[src/rtl/sram_controller_if.sv]
// CPU-side request/response and SRAM-side bus signals of sram_controller.
// The master side is the pipeline plus the external SRAM; the slave side is the controller.
interface sram_controller_if;
   logic        wr_en;
   logic        rd_en;
   logic [31:0] address;
   logic [31:0] write_data;
   logic [31:0] read_data;
   logic        ready;
   logic [17:0] sram_addr;
   logic [15:0] sram_dq_out;
   logic        sram_dq_oe;
   logic [15:0] sram_dq_in;
   logic        sram_we_n;

   modport master (
      output wr_en, rd_en, address, write_data, sram_dq_in,
      input  read_data, ready, sram_addr, sram_dq_out, sram_dq_oe, sram_we_n
   );

   modport slave (
      input  wr_en, rd_en, address, write_data, sram_dq_in,
      output read_data, ready, sram_addr, sram_dq_out, sram_dq_oe, sram_we_n
   );
endinterface

[src/rtl/sram_controller.sv]
// Word-to-half-word sequencer for a 16-bit asynchronous SRAM with programmable wait states.
// ready is low while a request is in flight so the pipeline freezes until DONE.
module sram_controller #(
   parameter int WAIT_CYCLES = 2,
   parameter int BASE_ADDR   = 1024
) (
   input  logic              clk,
   input  logic              rst,
   sram_controller_if.slave  bus
);
   localparam logic [1:0] IDLE = 2'd0;
   localparam logic [1:0] LOW  = 2'd1;
   localparam logic [1:0] HIGH = 2'd2;
   localparam logic [1:0] DONE = 2'd3;

   localparam logic [3:0] LAST = 4'(WAIT_CYCLES - 1);

   logic [1:0]  state_q, state_d;
   logic [3:0]  cnt_q, cnt_d;
   logic        op_wr_q, op_wr_d;
   logic [16:0] word_q, word_d;
   logic [15:0] wdata_hi_q, wdata_hi_d;
   logic [31:0] read_data_q, read_data_d;
   logic [17:0] sram_addr_q, sram_addr_d;
   logic [15:0] dq_out_q, dq_out_d;
   logic        dq_oe_q, dq_oe_d;
   logic        we_n_q, we_n_d;

   logic [31:0] off;
   logic        req;
   logic        last;
   logic        unused_off;

   // Wrap-around offset; only bits [18:2] select the SRAM word, so out-of-range addresses alias.
   assign off        = bus.address - 32'(BASE_ADDR);
   assign unused_off = ^{off[31:19], off[1:0]};
   assign req        = bus.wr_en | bus.rd_en;
   assign last       = (cnt_q == LAST);

   always_comb begin
      state_d     = state_q;
      cnt_d       = cnt_q;
      op_wr_d     = op_wr_q;
      word_d      = word_q;
      wdata_hi_d  = wdata_hi_q;
      read_data_d = read_data_q;
      sram_addr_d = sram_addr_q;
      dq_out_d    = dq_out_q;
      dq_oe_d     = dq_oe_q;
      we_n_d      = we_n_q;
      case (state_q)
         IDLE: begin
            if (req) begin
               // Write wins when both requests are set; bus outputs for the low half are
               // registered here so they are valid on the first LOW cycle.
               op_wr_d     = bus.wr_en;
               word_d      = off[18:2];
               wdata_hi_d  = bus.write_data[31:16];
               cnt_d       = 4'd0;
               state_d     = LOW;
               sram_addr_d = {off[18:2], 1'b0};
               if (bus.wr_en) dq_out_d = bus.write_data[15:0];
               dq_oe_d     = bus.wr_en;
               we_n_d      = ~bus.wr_en;
            end
         end
         LOW: begin
            cnt_d = cnt_q + 4'd1;
            if (last) begin
               if (!op_wr_q) read_data_d[15:0] = bus.sram_dq_in;
               cnt_d       = 4'd0;
               state_d     = HIGH;
               sram_addr_d = {word_q, 1'b1};
               // we_n stays low across the half boundary; the SRAM latches on address change.
               if (op_wr_q) dq_out_d = wdata_hi_q;
            end
         end
         HIGH: begin
            cnt_d = cnt_q + 4'd1;
            if (last) begin
               if (!op_wr_q) read_data_d[31:16] = bus.sram_dq_in;
               cnt_d   = 4'd0;
               state_d = DONE;
               dq_oe_d = 1'b0;
               we_n_d  = 1'b1;
            end
         end
         default: begin
            state_d = IDLE;
         end
      endcase
   end

   always_ff @(posedge clk) begin
      if (rst) begin
         state_q     <= IDLE;
         cnt_q       <= 4'd0;
         op_wr_q     <= 1'b0;
         word_q      <= 17'd0;
         wdata_hi_q  <= 16'd0;
         read_data_q <= 32'd0;
         sram_addr_q <= 18'd0;
         dq_out_q    <= 16'd0;
         dq_oe_q     <= 1'b0;
         we_n_q      <= 1'b1;
      end else begin
         state_q     <= state_d;
         cnt_q       <= cnt_d;
         op_wr_q     <= op_wr_d;
         word_q      <= word_d;
         wdata_hi_q  <= wdata_hi_d;
         read_data_q <= read_data_d;
         sram_addr_q <= sram_addr_d;
         dq_out_q    <= dq_out_d;
         dq_oe_q     <= dq_oe_d;
         we_n_q      <= we_n_d;
      end
   end

   assign bus.ready       = (state_q == DONE) | ((state_q == IDLE) & ~req);
   assign bus.read_data   = read_data_q;
   assign bus.sram_addr   = sram_addr_q;
   assign bus.sram_dq_out = dq_out_q;
   assign bus.sram_dq_oe  = dq_oe_q;
   assign bus.sram_we_n   = we_n_q;
endmodule

[src/flat_wrapper.sv]
// flat-port wrapper written by rule: the top's interface ports become plain ports
module sram_controller_flat 
#(
   parameter int WAIT_CYCLES = 2,
   parameter int BASE_ADDR   = 1024
)
  (clk, rst, bus_wr_en, bus_rd_en, bus_address, bus_write_data, bus_sram_dq_in, bus_read_data, bus_ready, bus_sram_addr, bus_sram_dq_out, bus_sram_dq_oe, bus_sram_we_n);
  sram_controller_if bus_i ();
  input  logic clk;
  input  logic rst;
  input wire logic [$bits(bus_i.wr_en)-1:0] bus_wr_en;
  input wire logic [$bits(bus_i.rd_en)-1:0] bus_rd_en;
  input wire logic [$bits(bus_i.address)-1:0] bus_address;
  input wire logic [$bits(bus_i.write_data)-1:0] bus_write_data;
  input wire logic [$bits(bus_i.sram_dq_in)-1:0] bus_sram_dq_in;
  output wire logic [$bits(bus_i.read_data)-1:0] bus_read_data;
  output wire logic [$bits(bus_i.ready)-1:0] bus_ready;
  output wire logic [$bits(bus_i.sram_addr)-1:0] bus_sram_addr;
  output wire logic [$bits(bus_i.sram_dq_out)-1:0] bus_sram_dq_out;
  output wire logic [$bits(bus_i.sram_dq_oe)-1:0] bus_sram_dq_oe;
  output wire logic [$bits(bus_i.sram_we_n)-1:0] bus_sram_we_n;
  assign bus_i.wr_en = bus_wr_en;
  assign bus_i.rd_en = bus_rd_en;
  assign bus_i.address = bus_address;
  assign bus_i.write_data = bus_write_data;
  assign bus_i.sram_dq_in = bus_sram_dq_in;
  assign bus_read_data = bus_i.read_data;
  assign bus_ready = bus_i.ready;
  assign bus_sram_addr = bus_i.sram_addr;
  assign bus_sram_dq_out = bus_i.sram_dq_out;
  assign bus_sram_dq_oe = bus_i.sram_dq_oe;
  assign bus_sram_we_n = bus_i.sram_we_n;
  sram_controller #(.WAIT_CYCLES(WAIT_CYCLES), .BASE_ADDR(BASE_ADDR)) u_core (.clk(clk), .rst(rst), .bus(bus_i));
endmodule
[config.mk]
export PLATFORM = asap7
export DESIGN_NAME = sram_controller_flat
export DESIGN_NICKNAME = d
export VERILOG_FILES = /design/src/rtl/sram_controller_if.sv /design/src/rtl/sram_controller.sv /design/src/flat_wrapper.sv
export SDC_FILE = /design/constraint.sdc
export NUM_CORES = 1
export LEC_CHECK = 0
export ABC_AREA = 1
export BUFFER_PORTS_ARGS = -buffer_cell BUFx2_ASAP7_75t_R
export CELL_PAD_IN_SITES_DETAIL_PLACEMENT = 2
export CELL_PAD_IN_SITES_GLOBAL_PLACEMENT = 2
export CORE_MARGIN = 1
export CORE_UTILIZATION = 31
export CORNER = TC
export DETAILED_ROUTE_END_ITERATION = 16
export PLACE_DENSITY = 0.79
export SLEW_MARGIN = 20
export SYNTH_ARGS = -nofsm -noshare
export SYNTH_HDL_FRONTEND = slang
export SYNTH_SLANG_ARGS = --single-unit
[constraint.sdc]
# times in ps, capacitances in fF
create_clock -name clk -period 270 [get_ports clk]
set_input_delay 27 -clock clk [delete_from_list [all_inputs] [get_ports clk]]
set_output_delay 27 -clock clk [all_outputs]
set_load 2 [all_outputs]
[asap7_excerpts/config.mk]
# Some lines of asap7/config.mk
# A value set with ?= is a default, which the design's own settings replace.
export DONT_USE_CELLS          = *x1p*_ASAP7* *xp*_ASAP7*
export DONT_USE_CELLS          += SDF* ICG*
export MIN_ROUTING_LAYER       ?= M2
export MIN_CLK_ROUTING_LAYER   ?= M4
export MAX_ROUTING_LAYER       ?= M7
[asap7_excerpts/tech.lef]
# Some lines of asap7/lef/asap7_tech_1x_201209.lef
LAYER M2
  TYPE ROUTING ;
  DIRECTION HORIZONTAL ;
  WIDTH 0.018 ;
  PITCH 0.045 0.036 ;
END M2
LAYER M3
  TYPE ROUTING ;
  DIRECTION VERTICAL ;
  PITCH 0.036 ;
  WIDTH 0.018 ;
END M3
LAYER M4
  TYPE ROUTING ;
  DIRECTION HORIZONTAL ;
  PITCH 0.048 ;
  WIDTH 0.024 ;
END M4
LAYER M5
  TYPE ROUTING ;
  DIRECTION VERTICAL ;
  PITCH 0.048 ;
  WIDTH 0.024 ;
END M5
LAYER M6
  TYPE ROUTING ;
  DIRECTION HORIZONTAL ;
  PITCH 0.064 ;
  WIDTH 0.032 ;
END M6
LAYER M7
  TYPE ROUTING ;
  DIRECTION VERTICAL ;
  PITCH 0.064 ;
  WIDTH 0.032 ;
  TYPE ROUTING ;
  DIRECTION VERTICAL ;
END M7
# Some lines of asap7/lef/asap7sc7p5t_28_R_1x_220121a.lef
SITE asap7sc7p5t
  CLASS CORE ;
  SIZE 0.054 BY 0.270 ;
END asap7sc7p5t
[asap7_excerpts/setRC.tcl]
# Some lines of asap7/setRC.tcl
# Resistance in kohm and capacitance in fF, per um of wire. Final timing uses extracted values instead.
set_layer_rc -layer M2 -resistance 4.62311E-02 -capacitance 1.84542E-01
set_layer_rc -layer M3 -resistance 3.63251E-02 -capacitance 1.53955E-01
set_layer_rc -layer M4 -resistance 2.03083E-02 -capacitance 1.89434E-01
set_layer_rc -layer M5 -resistance 1.93005E-02 -capacitance 1.71593E-01
set_layer_rc -layer M6 -resistance 1.18619E-02 -capacitance 1.76146E-01
set_layer_rc -layer M7 -resistance 1.25311E-02 -capacitance 1.47030E-01
set_wire_rc -signal -resistance 3.23151E-02 -capacitance 1.73323E-01
set_wire_rc -clock -resistance 5.13971E-02 -capacitance 1.44549E-01
[asap7_excerpts/cells.lib]
/* Excerpt of the cell library that the flow read, with its values unchanged. It holds, for a
   selection of cell families, the type with the most total area after synthesis of run 1. Some
   cells of the worst setup path after layout of run 1 are included. Delay tables are given for some
   arcs of that path. All files have the units and conditions of the first. Everything else is left
   out. */
/* asap7/lib/NLDM/asap7sc7p5t_AO_RVT_TT_nldm_211120.lib.gz */
library (asap7sc7p5t_AO_RVT_TT_nldm_211120) {
  delay_model : table_lookup;
  capacitive_load_unit (1,ff);
  leakage_power_unit : "1pW";
  time_unit : "1ps";
  voltage_unit : "1V";
  nom_temperature : 25;
  nom_voltage : 0.7;
  operating_conditions (PVT_0P7V_25C) {
    process : 1;
    temperature : 25;
    voltage : 0.7;
  }
  cell (AOI21x1_ASAP7_75t_R) {
    area : 0.11664;
    leakage_power () {
      value : 126.959;
    }
    pin (Y) {
      direction : output;
      function : "(!A1 * !B) + (!A2 * !B)";
      max_capacitance : 23.04;
    }
    pin (A1) {
      direction : input;
      capacitance : 1.11252;
      rise_capacitance : 1.09883;
      fall_capacitance : 1.11252;
    }
    pin (A2) {
      direction : input;
      capacitance : 0.963289;
      rise_capacitance : 0.963289;
      fall_capacitance : 0.962465;
    }
    pin (B) {
      direction : input;
      capacitance : 1.13437;
      rise_capacitance : 1.13437;
      fall_capacitance : 1.1324;
    }
  }
}
/* asap7/lib/NLDM/asap7sc7p5t_INVBUF_RVT_TT_nldm_220122.lib.gz */
library (asap7sc7p5t_INVBUF_RVT_TT_nldm_211120) {
  lu_table_template (delay_template_7x7_x1) {
    variable_1 : input_net_transition;
    variable_2 : total_output_net_capacitance;
  }
  cell (BUFx6f_ASAP7_75t_R) {
    area : 0.1458;
    pin (Y) {
      direction : output;
      function : "A";
      max_capacitance : 184.32;
      timing () {
        related_pin : "A";
        timing_sense : positive_unate;
        timing_type : combinational;
        cell_rise (delay_template_7x7_x1) {
          index_1 ("5, 10, 20, 40, 80, 160, 320");
          index_2 ("2.88, 5.76, 11.52, 23.04, 46.08, 92.16, 184.32");
          values ( \
            "14.6889, 17.1104, 21.3629, 29.3102, 44.8283, 75.684, 137.297", \
            "16.4199, 18.8364, 23.095, 31.0416, 46.5694, 77.4367, 139.047", \
            "19.7255, 22.1322, 26.3731, 34.3126, 49.7557, 80.5637, 142.182", \
            "24.7103, 27.1907, 31.4782, 39.4574, 54.9336, 85.8037, 147.427", \
            "31.5073, 34.1041, 38.4662, 46.4557, 61.9693, 92.7839, 154.335", \
            "40.4254, 43.3018, 47.886, 55.9021, 71.342, 102.21, 164.215", \
            "51.7087, 55.0676, 60.1395, 68.4044, 83.7605, 114.497, 176.085" \
          );
        }
      }
    }
    pin (A) {
      direction : input;
      capacitance : 1.20287;
      rise_capacitance : 1.20169;
      fall_capacitance : 1.20287;
    }
  }
}
/* asap7/lib/NLDM/asap7sc7p5t_OA_RVT_TT_nldm_211120.lib.gz */
library (asap7sc7p5t_OA_RVT_TT_nldm_211120) {
  cell (OAI21x1_ASAP7_75t_R) {
    area : 0.11664;
    leakage_power () {
      value : 140.085;
    }
    pin (Y) {
      direction : output;
      function : "(!A1 * !A2) + (!B)";
      max_capacitance : 46.08;
    }
    pin (A1) {
      direction : input;
      capacitance : 1.1124;
      rise_capacitance : 1.1124;
      fall_capacitance : 1.09705;
    }
    pin (A2) {
      direction : input;
      capacitance : 0.952497;
      rise_capacitance : 0.952497;
      fall_capacitance : 0.952422;
    }
    pin (B) {
      direction : input;
      capacitance : 1.25069;
      rise_capacitance : 1.24855;
      fall_capacitance : 1.25069;
    }
  }
}
/* asap7/lib/NLDM/asap7sc7p5t_SEQ_RVT_TT_nldm_220123.lib */
library (asap7sc7p5t_SEQ_RVT_TT_nldm_220123) {
  lu_table_template (delay_template_7x7) {
    variable_1 : input_net_transition;
    variable_2 : total_output_net_capacitance;
  }
  cell (DFFHQNx1_ASAP7_75t_R) {
    area : 0.2916;
    leakage_power () {
      value : 229.737;
    }
    pin (QN) {
      direction : output;
      function : "IQN";
      max_capacitance : 46.08;
      timing () {
        related_pin : "CLK";
        timing_sense : non_unate;
        timing_type : rising_edge;
        cell_fall (delay_template_7x7) {
          index_1 ("5, 10, 20, 40, 80, 160, 320");
          index_2 ("0.72, 1.44, 2.88, 5.76, 11.52, 23.04, 46.08");
          values ( \
            "45.3965, 50.6291, 58.9449, 71.3712, 92.0028, 130.155, 205.035", \
            "47.1353, 52.3665, 60.6831, 73.1098, 93.7363, 131.906, 206.78", \
            "50.4067, 55.6394, 63.9543, 76.3841, 97.0178, 135.181, 210.049", \
            "56.0443, 61.2689, 69.5821, 82.014, 102.663, 140.816, 215.688", \
            "63.7522, 69.0054, 77.3232, 89.7627, 110.403, 148.556, 223.446", \
            "74.2208, 79.4393, 87.7537, 100.194, 120.85, 159.017, 233.905", \
            "88.24, 93.4425, 101.744, 114.199, 134.848, 173.039, 247.907" \
          );
        }
      }
    }
    pin (CLK) {
      direction : input;
      capacitance : 0.474736;
      rise_capacitance : 0.474467;
      fall_capacitance : 0.474736;
    }
    pin (D) {
      direction : input;
      capacitance : 0.558822;
      rise_capacitance : 0.558822;
      fall_capacitance : 0.555706;
    }
    ff (IQN,IQNN) {
      clocked_on : "CLK";
      next_state : "!D";
    }
  }
}
==> After elaboration in Yosys (flattened, before gate mapping) <==
Cells that the tools add are included.
{ "word_totals": {"register_bits": 108, "elab_cells": 62} }
{ "op_classes": {"addsub": 2, "eq_ne": 9, "mux": 21, "bitwise_logic": 6, "reduce_logical": 13} }
{ "ops": {"columns": ["operator", "n"], "rows": [
  ["$mux W16", 4],
  ["$mux W18", 2],
  ["$pmux W18 S2", 1],
  ["$pmux W16 S2", 1],
  ["$sub A19 B11 Y19 const B", 1],
  ["$reduce_and A3 Y1", 5],
  ["$mux W4", 2],
  ["$ne A2 B1 Y1 const B", 4],
  ["$pmux W4 S2", 1],
  ["$mux W2", 3],
  ["$pmux W2 S3", 1],
  ["$reduce_bool A2 Y1", 3],
  ["$reduce_and A5 Y1", 1],
  ["$add A4 B1 Y4 const B", 1],
  ["$eq A2 B2 Y1 const B", 2],
  ["$eq A4 B1 Y1 const B", 1],
  ["$mux W1", 4],
  ["$pmux W1 S2", 2],
  ["$reduce_and A2 Y1", 2],
  ["$not A1 Y1", 3],
  ["$eq A2 B1 Y1 const B", 1],
  ["$logic_not A2 Y1", 1],
  ["$ne A2 B2 Y1 const B", 1],
  ["$or A1 B1 Y1", 2],
  ["2 further kinds", 2]
]} }

==> Depth between registers and ports, before layout <==
Gate-level depths: netlist of run 1.
{ "logic_depth": {"word_depth": 4, "depth_mapped": 8} }

==> Worst setup path after synthesis of run 1 <==
No wires, ideal clock.
{ "synth_path": {"path_kind": "reg-to-reg", "startpoint": "reg u_core.state_q[1]", "endpoint": "reg u_core.read_data_q[28], in the netlist u_core.bus.read_data[28]", "setup_ps": 20.6, "arrival_time_ps": 241.0, "slack_ps": 8.4, "path_stages_with_launch": 8, "path_cell_list": "DFFHQNx1 INVx2 NAND2x1 NOR2x2 NAND2x2 BUFx3 OAI21x1 NOR2x1"} }
{ "synth_between": {"elab_chain_cells": 2} }
{ "synth_lines": {"columns": ["element", "line", "text"], "rows": [
  ["start: declaration", "sram_controller.sv:18", "logic [1:0] state_q, state_d;"],
  ["start signal: assignment", "sram_controller.sv:107", "state_q <= state_d;"],
  ["$eq A2 B2 Y1", "sram_controller.sv:51", "case (state_q)"],
  ["$reduce_and A3 Y1 (no line)", null, null],
  ["end signal: assignment", "sram_controller.sv:112", "read_data_q <= read_data_d;"],
  ["end: declaration", "sram_controller.sv:23", "logic [31:0] read_data_q, read_data_d;"]
]} }
Every way passes these cells.
A chain may end at the register's enable or synchronous reset.

==> Worst setup path after layout of run 1 <==
{ "layout_path": {"startpoint": "reg u_core.state_q[0]", "endpoint": "out bus_ready"} }
{ "layout_between": {"elab_chain_cells": 3, "elab_cells_between_ends": 4, "classes_between": "1 x eq/ne; 2 x bitwise; 1 x reduce/logical"} }
{ "layout_lines": {"columns": ["element", "line", "text"], "rows": [
  ["$logic_not A2 Y1", "sram_controller.sv:120", "assign bus.ready = (state_q == DONE) | ((state_q == IDLE) & ~req);"],
  ["$and A1 B1 Y1", "sram_controller.sv:120", null],
  ["$or A1 B1 Y1 (*)", "sram_controller.sv:120", null],
  ["end: declaration", "flat_wrapper.sv:17", "output wire logic [$bits(bus_i.ready)-1:0] bus_ready;"]
]} }
Mark *: on every way between the ends. The rest lies on a longest branch, timed or not.

==> The excerpt's cells in the synthesized netlist of run 1 <==
{ "synth_cells_by_type": {"columns": ["lib_cell", "n", "total_area_um2"], "rows": [
  ["DFFHQNx1", 108, 31.493],
  ["AOI21x1", 66, 7.698],
  ["OAI21x1", 63, 7.348],
  ["BUFx6f", 1, 0.146],
  ["other types (19)", 401, 33.111],
  ["total", 639, 79.796]
]} }

==> Worst setup path after layout of run 1, arc by arc <==
Extracted parasitics: loads include the wires, and delays are computed at the effective capacitance, not at the whole load.
{ "layout_launch": {"path_kind": "reg-to-output", "launch_clk_at_ps": 69.4} }
{ "layout_path_arcs": {"columns": ["lib_cell", "arc", "edge_in_out", "input_wire_delay_ps", "input_slew_ps", "fanout", "output_load_fF", "arc_delay_ps"], "rows": [
  ["DFFHQNx1", "CLK -> QN", "rise -> fall", 0.0, 34.2, 2, 2.14, 63.6],
  ["BUFx6f", "A -> Y", "fall -> fall", 0.2, 30.6, 2, 3.40, 24.8],
  ["NAND2x2", "A -> Y", "fall -> rise", 0.3, 9.4, 1, 2.37, 13.6],
  ["NOR2x2", "B -> Y", "rise -> fall", 0.3, 22.2, 2, 2.07, 13.6],
  ["BUFx6f", "A -> Y", "fall -> fall", 0.2, 16.0, 2, 3.11, 19.9],
  ["NOR2x2", "A -> Y", "fall -> rise", 0.4, 8.5, 3, 3.26, 13.9],
  ["BUFx6f", "A -> Y", "rise -> rise", 0.7, 20.6, 1, 2.55, 19.5]
]} }
{ "layout_path_end": {"arrival_time_ps": 240.8, "required_time_ps": 243.0, "slack_ps": 2.2} }

==> results of run 1 <==
sequential cells by signal, summed over array words and instances (netlist names):
name / count
u_core.bus.sram_dq_oe: 1
u_core.op_wr_q: 1
u_core.bus.read_data: 32
u_core.bus.sram_addr: 18
u_core.cnt_q: 4
u_core.state_q: 2
u_core.word_q: 17
u_core.bus.sram_we_n: 1
u_core.bus.sram_dq_out: 16
u_core.wdata_hi_q: 16
synthesized netlist by cell type (all sizes together):
| cell type | number | share of area (%) |
|---|---|---|
| NAND2 | 80 | 9.1 |
| XOR2 | 4 | 0.80 |
| INV | 102 | 5.7 |
| OA211 | 24 | 3.5 |
| NOR2 | 48 | 5.4 |
| OAI21 | 63 | 9.2 |
| OR3 | 8 | 0.88 |
| NOR3 | 1 | 0.20 |
| AO21 | 35 | 3.8 |
| AOI21 | 66 | 9.6 |
| AND3 | 4 | 0.44 |
| DFFHQN | 108 | 39 |
| AND2 | 31 | 3.4 |
| BUF | 40 | 4.0 |
| OA21 | 8 | 1.0 |
| NAND3 | 17 | 3.4 |
final timing paths:
kind,startpoint,endpoint,cells past startpoint
worst max register to register,u_core.state_q[1]$_SDFFE_PP0P_,u_core.bus.sram_dq_out[4]$_SDFFE_PP0P_,8
worst min register to register,u_core.word_q[9]$_SDFFE_PP0P_,u_core.word_q[9]$_SDFFE_PP0P_,1
worst min-delay path,bus_address[9],u_core.word_q[7]$_SDFFE_PP0P_,3
worst max-delay path,u_core.state_q[0]$_SDFFE_PP0P_,bus_ready,6
kinds of logic after synthesis:
kind of cell              share of synthesized area, %
xor gates and xnor gates                         0.804
buffers and inverters                             9.70
and+or+nand+nor                                   22.8
AOI/OAI and AO/OA                                 27.2
DFF                                               39.5
final cells by class:
class                           count  area, µm²  area share, %
Clock inverter                      4      0.729          0.687
Clock buffer                       12       1.87           1.76
Timing Repair Buffer              286       22.9           21.6
Tap cell                          118       3.44           3.24
Sequential cell                   108       31.5           29.7
Multi-Input combinational cell    389       41.0           38.6
Inverter                          102       4.56           4.30
routing by layer:
layer	vias to the layer above	track usage [%]	routed length [µm]
M5	0	2.14	68
M7	-	0	0
M1	2542	-	-
M4	78	2.90	145
M2	3307	17.1	810
M6	0	0	0
M3	243	15.6	996
what timing repair did:
item / in CTS / in global routing
endpoints found under the hold margin: 91 / 6
setup buffers: 10 / 3
setup endpoints to repair: 1 / 37
cloned: 3 / 1
pin swaps: 6 / 1
hold buffers: 98 / 6
resized for setup: 18 / 13
worst min-delay path, cell delays in order:
cell     delay (ps)
BUFx2            16
BUFx2            19
OA211x2          30
per-stage QoR:
step | instances | setup WS (ps) | setup TNS (ps) | total power, mW
detailed placement | 882 | 6.77 | 0 | 0.998
finish | 1019 | 2.20 | 0 | 1.37
global placement | 882 | 10.2 | 0 | 0.994
CTS | 1009 | -1.69 | -1.69 | 1.36
global route | 1019 | -11.8 | -140 | 1.42
floorplan | 639 | 8.35 | 0 | 0.905
power groups by stage:
stage / clock network [mW] / logic (mW) / registers [mW]
final: 0.333 / 0.454 / 0.579
after global routing: 0.352 / 0.482 / 0.581
after global placement: 0 / 0.395 / 0.599
after detailed placement: 0 / 0.399 / 0.600
after CTS: 0.339 / 0.446 / 0.578
after floorplan: 0 / 0.307 / 0.597
==> results by group, run 1 <==
Run status
  • Status: finished, final reports clean

Power
  • Internal power: about 900 µW
  • VDD IR max: 4160 µV
  • LEAKAGE: 93.3 nW
  • Power per cell area: 12900 nW/µm²
  • Logic gate share of total power: 33.3%
  • Share of power burned in registers: 42.4%
  • Clock power frac: 24.4%
  • Switching pwr: roughly 470 µW
  • Sw frac: 34.1%

Synthesis
  • Ys Warns: 1
  • Mean Syn Cell Area: 0.125 µm²
  • Gate Count Post-Synth: approximately 640
  • Unique masters post-synth: 23
  • Cell Area, Synth: 79.8 µm²
  • Synthesized net count: between 700 and 800
  • Register area share after synthesis: 39.5%
  • Yosys reg bits: ~110

Timing
  • Minimum hold slack: 5.02 ps
  • Endpoints failing hold: 0
  • Final Skew: 5.60 ps
  • Slew Limit Fails: 0
  • Post-route clock period utilization: just under 100%
  • RSZ-0062 raised after global routing: true
  • Slew Limit Headroom: ~70%
  • Minimum clock period: 268 ps
  • Max Fclk: 3730 MHz
  • Actual transition at the worst max-transition pin: 102 ps
  • Setup violations, final: 0

Placement
  • Placed Area: 93.3 µm²
  • HPWL Detailed: 1.33 mm
  • PortBufs: 137
  • Placer Congestion: 0.525

Detailed routing
  • WL/cell: 1.98 µm
  • DRT iter0 DRCs: 70
  • Post-route ant nets: 0
  • Vias per inst: 6.05
  • Final WL: 2.02 mm
  • Drt pass-1 iters: 2
  • DR vias: ~6000
  • Drt drc: 0

Worst setup path
  • CP arrival: approximately 240 ps
  • Setup crit start kind: flop
  • Crit-path cells: BUFx6f -> NAND2x2 -> NOR2x2 -> BUFx6f -> NOR2x2 -> BUFx6f
  • Crit path largest cell delay: 64 ps
  • R2R setup slack: about 2.6 ps
  • Critical Path End Type: output port
  • CP bufs+invs: 3
  • WS Path Type: reg -> out
  • CP max FO: 3
  • Most frequent CP cell: BUFx6f
  • CP top delay family: buffers and inverters
  • Crit path required time: between 200 and 250 ps
  • Worst path slowest cell: DFFHQNx1

GRT
  • Largest net degree at the start of global routing: 41
  • Total GRT Usage: 7.73%
  • Global-route wire length before repair: 3.25 mm
  • GRT overflow: 0
  • Number of global-route vias before repair: 6441

Clock network
  • CTS root buf: BUFx4
  • CTS buffer count: 9
  • Clk Latency, worst-skew pair: 70 ps
  • Htree depth: 3
  • Clock buffer depth: 2
  • TritonCTS clock tree: done
  • Worst-path clk slew: 34 ps
  • Clk sinks: 108

Die
  • Die Wd: 18.0 µm
  • I/O Pins: 153
  • Core area: 255 µm²
  • FP Rows: 59
  • Initial Util: 31.3%
  • Die ar.: 326 µm²
  • Die H: 18.0 µm

Flow run
  • Max Cap Viol: 0

Hold path
  • HP Class: in -> reg

Cells and area
  • Design area: 106 µm²
  • Area grow syn2layout: 32.9%
  • Most frequent cells in the layout: BUFx2, DFFHQNx1, INVx1
  • Layout cell share with drive strength beyond 1: 42.8%
  • Most common cell after layout, fill and taps aside: BUFx2
  • # diodes: 0
  • Fin nets: 980
  • # fillers: between 1500 and 2000
  • Final core utilization: 41.6%
No activity file was read; power rests on OpenSTA's default activity.
==> run 2, diff against run 1 <==
--- a/config.mk
+++ b/config.mk
@@ -5,7 +5,6 @@
 export SDC_FILE = /design/constraint.sdc
 export NUM_CORES = 1
 export LEC_CHECK = 0
-export ABC_AREA = 1
 export BUFFER_PORTS_ARGS = -buffer_cell BUFx2_ASAP7_75t_R
 export CELL_PAD_IN_SITES_DETAIL_PLACEMENT = 2
 export CELL_PAD_IN_SITES_GLOBAL_PLACEMENT = 2
==> results by group, run 2 <==
Detailed routing
  • DR vias: 6260
  • WL/cell: 2.40 µm
  • Vias per inst: 6.80
  • Drt pass-1 iters: 4
  • Post-route ant nets: 0
  • DRT iter0 DRCs: approximately 160
  • Drt drc: 0
  • WL M2: ~860 µm
  • Final WL: roughly 2.2 mm
  • M3 WL: approximately 1.2 mm
  • M4 Wirelength: 135 µm

Die
  • FP Rows: 57
  • Die ar.: 308 µm²
  • Initial Util: 31.4%
  • Die H: 17.5 µm
  • I/O Pins: 153
  • Core area: roughly 240 µm²
  • Die Wd: about 18 µm

GRT
  • Number of global-route vias before repair: approximately 6000
  • GRT overflow: 0
  • Global-route wire length before repair: 3.19 mm
  • Total GRT Usage: 8.12%
  • Largest net degree at the start of global routing: 44

Worst setup path
  • CP top delay family: flip-flops
  • Worst R2R Path Depth: 7
  • Crit-path cells: OA211x2 -> OR2x2 -> INVx2 -> BUFx6f
  • Levels on crit path: 4
  • Crit path required time: 243 ps
  • Setup crit start kind: flop
  • CP bufs+invs: 2
  • CP arrival: 239 ps
  • Worst path slowest cell: DFFHQNx1
  • Crit path largest cell delay: 69 ps
  • WS Path Type: reg -> out
  • Critical Path End Type: output port
  • CP max FO: 4

Timing
  • Setup violations, final: 0
  • RSZ-0062 raised after global routing: true
  • Minimum clock period: 266 ps
  • Slew Limit Fails: 0
  • Endpoints failing hold: 0
  • Final Skew: about 5.8 ps
  • Slew Limit Headroom: 65.2%
  • Post-route clock period utilization: 98.7%
  • Max Fclk: 3750 MHz
  • Minimum hold slack: 5.75 ps
  • Actual transition at the worst max-transition pin: about 110 ps

Synthesis
  • Gate Count Post-Synth: between 500 and 600
  • Area contributors post-synth: DFFHQNx1, OA211x2, INVx1, NAND2x1, AOI221x1
  • Cell Area, Synth: 74.8 µm²
  • Ys Warns: 1
  • Yosys top cell by area: DFFHQNx1
  • Synth Flop Type: DFFHQNx1
  • Unique masters post-synth: 30
  • Register area share after synthesis: 42.1%
  • Async SR Flop Fraction: 0%
  • Synthesized net count: approximately 660
  • Yosys reg bits: between 100 and 150
  • Post-synth top area share: between 40% and 50%
  • Synth cell count leaders: DFFHQNx1, INVx1, OA211x2, NAND2x1, AO21x1
  • Mean Syn Cell Area: 0.131 µm²
  • Cell with the most instances after synthesis: DFFHQNx1

Placement
  • Placer Congestion: around 0.51
  • HPWL Detailed: 1.35 mm
  • Placed Area: around 87 µm²
  • PortBufs: between 100 and 150

Cells and area
  • Number of flip-flops in the largest register: 32
  • Seq. cell area: 31.5 µm²
  • Fin nets: between 800 and 900
  • Most frequent cells in the layout: BUFx2, DFFHQNx1, INVx1
  • Design area: 97.9 µm²
  • Area grow syn2layout: 30.8%
  • # fillers: roughly 1500
  • # diodes: 0
  • Most common cell after layout, fill and taps aside: BUFx2
  • Layout cell share with drive strength beyond 1: slightly above 50%
  • Multi-input logic area: between 30 and 40 µm²

Clock network
  • Clk sinks: approximately 110
  • CTS root buf: BUFx4
  • CTS buffer count: 9
  • Clock buffer depth: 2
  • Htree depth: 3
  • Clk Latency, worst-skew pair: 70 ps
  • Worst-path clk slew: 33 ps
  • TritonCTS clock tree: done

Hold path
  • Hold Crit Depth: 3
  • HP Class: in -> reg

Power
  • Power per cell area: 12400 nW/µm²
  • VDD IR max: 3000 µV
  • LEAKAGE: between 80 and 90 nW

Run status
  • Status: finished, final reports clean

Flow run
  • Max Cap Viol: 0
-- run 2: changes by cell type in the layout (fill, tap and decap cells not counted), moves of 9 or more --
cell / before / now
AND2x2: 30 / 21
AND3x1: 4 / 15
AO221x1: 0 / 17
AOI21x1: 66 / 18
AOI221x1: 0 / 16
BUFx6f: 19 / 7
INVx1: 97 / 84
NAND2x1: 73 / 36
NAND3x1: 16 / 1
NOR2x1: 45 / 22
OA211x2: 24 / 63
OA21x2: 8 / 23
OAI21x1: 63 / 4
OR3x1: 8 / 17
-- run 2: routing by layer --
| metal | track usage [%] | part of all wire [%] |
|---|---|---|
| M7 | 0 | 0 |
| M6 | 0 | 0 |
| M5 | 2.10 | 2.8 |
| M4 | 2.17 | 6.1 |
| M3 | 17.6 | 52 |
| M2 | 17.4 | 39 |
-- run 2: area by class of cell --
| class | instances | share of cell area, % |
|---|---|---|
| multi-input combinational | 325 | 36.5 |
| clock buffer | 9 | 0.939 |
| tap | 114 | 3.40 |
| inverter | 88 | 3.99 |
| timing repair buffer | 270 | 21.5 |
| clock inverter | 7 | 1.42 |
| sequential | 108 | 32.2 |
-- run 2: worst register-to-register path: stages (launching register included) --
cell and delay (ps):
DFFHQNx1 70, BUFx3 28, INVx2 10, BUFx10 29, BUFx3 48, AND2x2 26
OA21x2 24, AOI221x1 14
-- run 2: stage by stage --
stage               utilization (%)  cells  setup TNS, ps  total power, mW  setup WS, ps
finish                         41.0    921              0             1.22          3.62
global route                   41.0    921          -9.72             1.26         -7.51
CTS                            39.8    892         -0.768             1.20        -0.392
detailed placement             36.3    795              0            0.926         0.988
global placement               36.3    795              0            0.919          6.70
floorplan                         -    571              0            0.847          18.9
-- run 2: final timing paths --
kind / start / endpoint / slack (ps)
setup / recovery: u_core.state_q[0]$_SDFFE_PP0P_ / bus_ready / 4
hold / removal: bus_sram_dq_in[11] / u_core.bus.read_data[27]$_SDFFE_PP0P_ / 6
hold reg to reg: u_core.word_q[14]$_SDFFE_PP0P_ / u_core.word_q[14]$_SDFFE_PP0P_ / 59
setup reg to reg: u_core.state_q[0]$_SDFFE_PP0P_ / u_core.bus.sram_dq_out[4]$_SDFFE_PP0P_ / 8
-- run 2: cells by family (layout without fill, tap and decap cells) --
family          after synthesis  in the layout  share of synthesized area, %
flops                       108            108                          42.1
simple gates                135            135                          16.3
xor+xnor                      8              8                          1.75
buf+inv                     139            374                          10.8
compound gates              181            182                          29.1
-- run 2: timing repair --
item / in CTS / in global routing
setup buffers: 4 / 4
hold buffers: 77 / 21
resized for setup: 3 / 16
endpoints found under the hold margin: 89 / 29
endpoints found under the setup margin: 2 / 40
pin swaps: 1 / 0
gates cloned: 0 / 4
-- run 2: where the power goes --
group | internal [mW] | switching (mW)
Sequential | 0.541 | 0.0290
Combinational | 0.190 | 0.191
Clock | 0.0801 | 0.185
Total | 0.812 | 0.405
==> run 3, diff against run 2 <==
--- a/config.mk
+++ b/config.mk
@@ -17,3 +17,4 @@
 export SYNTH_ARGS = -nofsm -noshare
 export SYNTH_HDL_FRONTEND = slang
 export SYNTH_SLANG_ARGS = --single-unit
+export TNS_END_PERCENT = 5
==> constraint.sdc (replaced) <==
# times in ps, capacitances in fF
create_clock -name clk -period 270 [get_ports clk]
set_input_delay 27 -clock clk [delete_from_list [all_inputs] [get_ports clk]]
set_output_delay 27 -clock clk [all_outputs]
set_load 1 [all_outputs]
==> results by group, run 3 (synthesis results as in run 2) <==
Die
  • Core area: 239 µm²
  • Die H: 17.5 µm
  • FP Rows: 57
  • Initial Util: 31.4%
  • Die ar.: 308 µm²
  • Die Wd: 17.5 µm
  • I/O Pins: 153

GRT
  • Largest net degree at the start of global routing: 44
  • Total GRT Usage: 8.11%
  • Number of global-route vias before repair: between 6000 and 7000
  • Global-route wire length before repair: 3.19 mm
  • GRT overflow: 0

Hold path
  • HP Class: in -> reg

Timing
  • Fin worst setup slack: 0.824 ps
  • RSZ-0062 raised after global routing: true
  • Endpoints failing hold: 0
  • Slew Limit Headroom: a little over three fifths
  • Final Skew: 6.01 ps
  • Minimum hold slack: 5.53 ps
  • Post-route setup TNS: 0 ps
  • Post-route clock period utilization: 99.7%
  • Max Fclk: 3720 MHz
  • Actual transition at the worst max-transition pin: roughly 120 ps
  • Setup violations, final: 0
  • Minimum clock period: ~270 ps
  • Slew Limit Fails: 0

Clock network
  • CTS buffer count: 9
  • Worst-path clk slew: approximately 34 ps
  • TritonCTS clock tree: done
  • CTS root buf: BUFx4
  • Clk Latency, worst-skew pair: 71 ps
  • Htree depth: 3
  • Clock buffer depth: 2
  • Clk sinks: 108

Power
  • Pwr Total: between 1 and 1.5 mW
  • LEAKAGE: ~85 nW
  • Internal power: between 800 and 900 µW
  • Sw frac: about 33%
  • VDD IR max: slightly below 3000 µV
  • Share of power burned in registers: between 40 and 50%
  • Power per cell area: between 10000 and 15000 nW/µm²
  • Clock power frac: 22.0%
  • Logic gate share of total power: 30.5%
  • Switching pwr: 393 µW

Flow run
  • Max Cap Viol: 0

Detailed routing
  • WL M2: around 860 µm
  • WL/cell: between 2 and 2.5 µm
  • DR vias: 6278
  • Final WL: 2.21 mm
  • Drt pass-1 iters: 4
  • Drt drc: 0
  • M4 Wirelength: around 130 µm
  • Vias per inst: 6.82
  • DRT iter0 DRCs: between 100 and 150
  • M3 WL: 1.15 mm
  • Post-route ant nets: 0

Worst setup path
  • Setup crit start kind: flop
  • Crit path largest cell delay: 71 ps
  • CP max FO: 17
  • WS Path Type: reg -> reg
  • R2R setup slack: around 0.82 ps
  • Crit-path cells: BUFx6f -> INVx1 -> OR5x1 -> BUFx3 -> NAND2x1 -> OA211x2
  • Worst path slowest cell: DFFHQNx2
  • Critical Path End Type: flop
  • CP arrival: 326 ps
  • Crit path required time: 327 ps

Cells and area
  • Design area: 97.6 µm²
  • Area grow syn2layout: 30.4%
  • Number of flip-flops in the largest register: 32
  • # diodes: 0
  • Layout cell share with drive strength beyond 1: 51.1%
  • Fin nets: 885
  • Non-Filler Instances: 920
  • Final core utilization: 40.9%
  • Most common cell after layout, fill and taps aside: BUFx2
  • Most frequent cells in the layout: BUFx2, DFFHQNx1, INVx1

Run status
  • Status: finished, final reports clean

Placement
  • PortBufs: 137
  • Placer Congestion: 0.515
  • Placed Area: slightly below 90 µm²
  • DP Cell Count: 795
  • Pre-CTS setup slack: 0.988 ps
  • HPWL Detailed: 1.35 mm
-- run 3: power by group through the flow --
| stage | logic, mW | clock network, mW | registers (mW) |
|---|---|---|---|
| after floorplan | 0.251 | 0 | 0.586 |
| after global placement | 0.318 | 0 | 0.591 |
| after detailed placement | 0.323 | 0 | 0.592 |
| after CTS | 0.348 | 0.270 | 0.570 |
| after global routing | 0.385 | 0.285 | 0.573 |
| final | 0.367 | 0.265 | 0.570 |
-- run 3: what timing repair did --
| action | in CTS | in global routing |
|---|---|---|
| setup buffers | 4 | 3 |
| hold buffers | 77 | 21 |
| gates resized for setup | 3 | 8 |
| hold endpoints to repair | 89 | 29 |
| cloned | 0 | 4 |
| setup endpoints to repair | 2 | 30 |
| pin swaps | 2 | 3 |
-- run 3: cell type report --
| type | count | area [µm²] |
|---|---|---|
| multi-input cells | 325 | 35.6 |
| repair buffers | 269 | 20.9 |
| well taps | 114 | 3.32 |
| clock buffers | 9 | 0.919 |
| inverters | 88 | 3.91 |
| flip-flops and latches | 108 | 31.5 |
| fillers | 1547 | 141 |
| clock inverters | 7 | 1.39 |
-- run 3: path summary, 6_finish.rpt --
kind / start / cells after the start / to
max reg2reg: u_core.state_q[1]$_SDFFE_PP0P_ / 6 / u_core.bus.sram_addr[10]$_SDFFE_PP0P_
min: bus_sram_dq_in[11] / 3 / u_core.bus.read_data[11]$_SDFFE_PP0P_
max: u_core.state_q[1]$_SDFFE_PP0P_ / 6 / u_core.bus.sram_addr[10]$_SDFFE_PP0P_
min reg2reg: u_core.word_q[14]$_SDFFE_PP0P_ / 1 / u_core.word_q[14]$_SDFFE_PP0P_
-- run 3: per-layer routing --
metal / GRT usage, % / vias up / part of all wire (%)
M4: 2.17 / 71 / 6.1
M6: 0 / 0 / 0
M1: - / 2416 / -
M3: 17.5 / 298 / 52
M2: 17.5 / 3493 / 39
M7: 0 / - / 0
M5: 2.10 / 0 / 2.8
-- run 3: critical path: cells and delay by family (launching register included) --
kind	cells	cell delay (ps)
compound gates	1	37
simple gates	2	75
flops	1	71
buf+inv	3	71
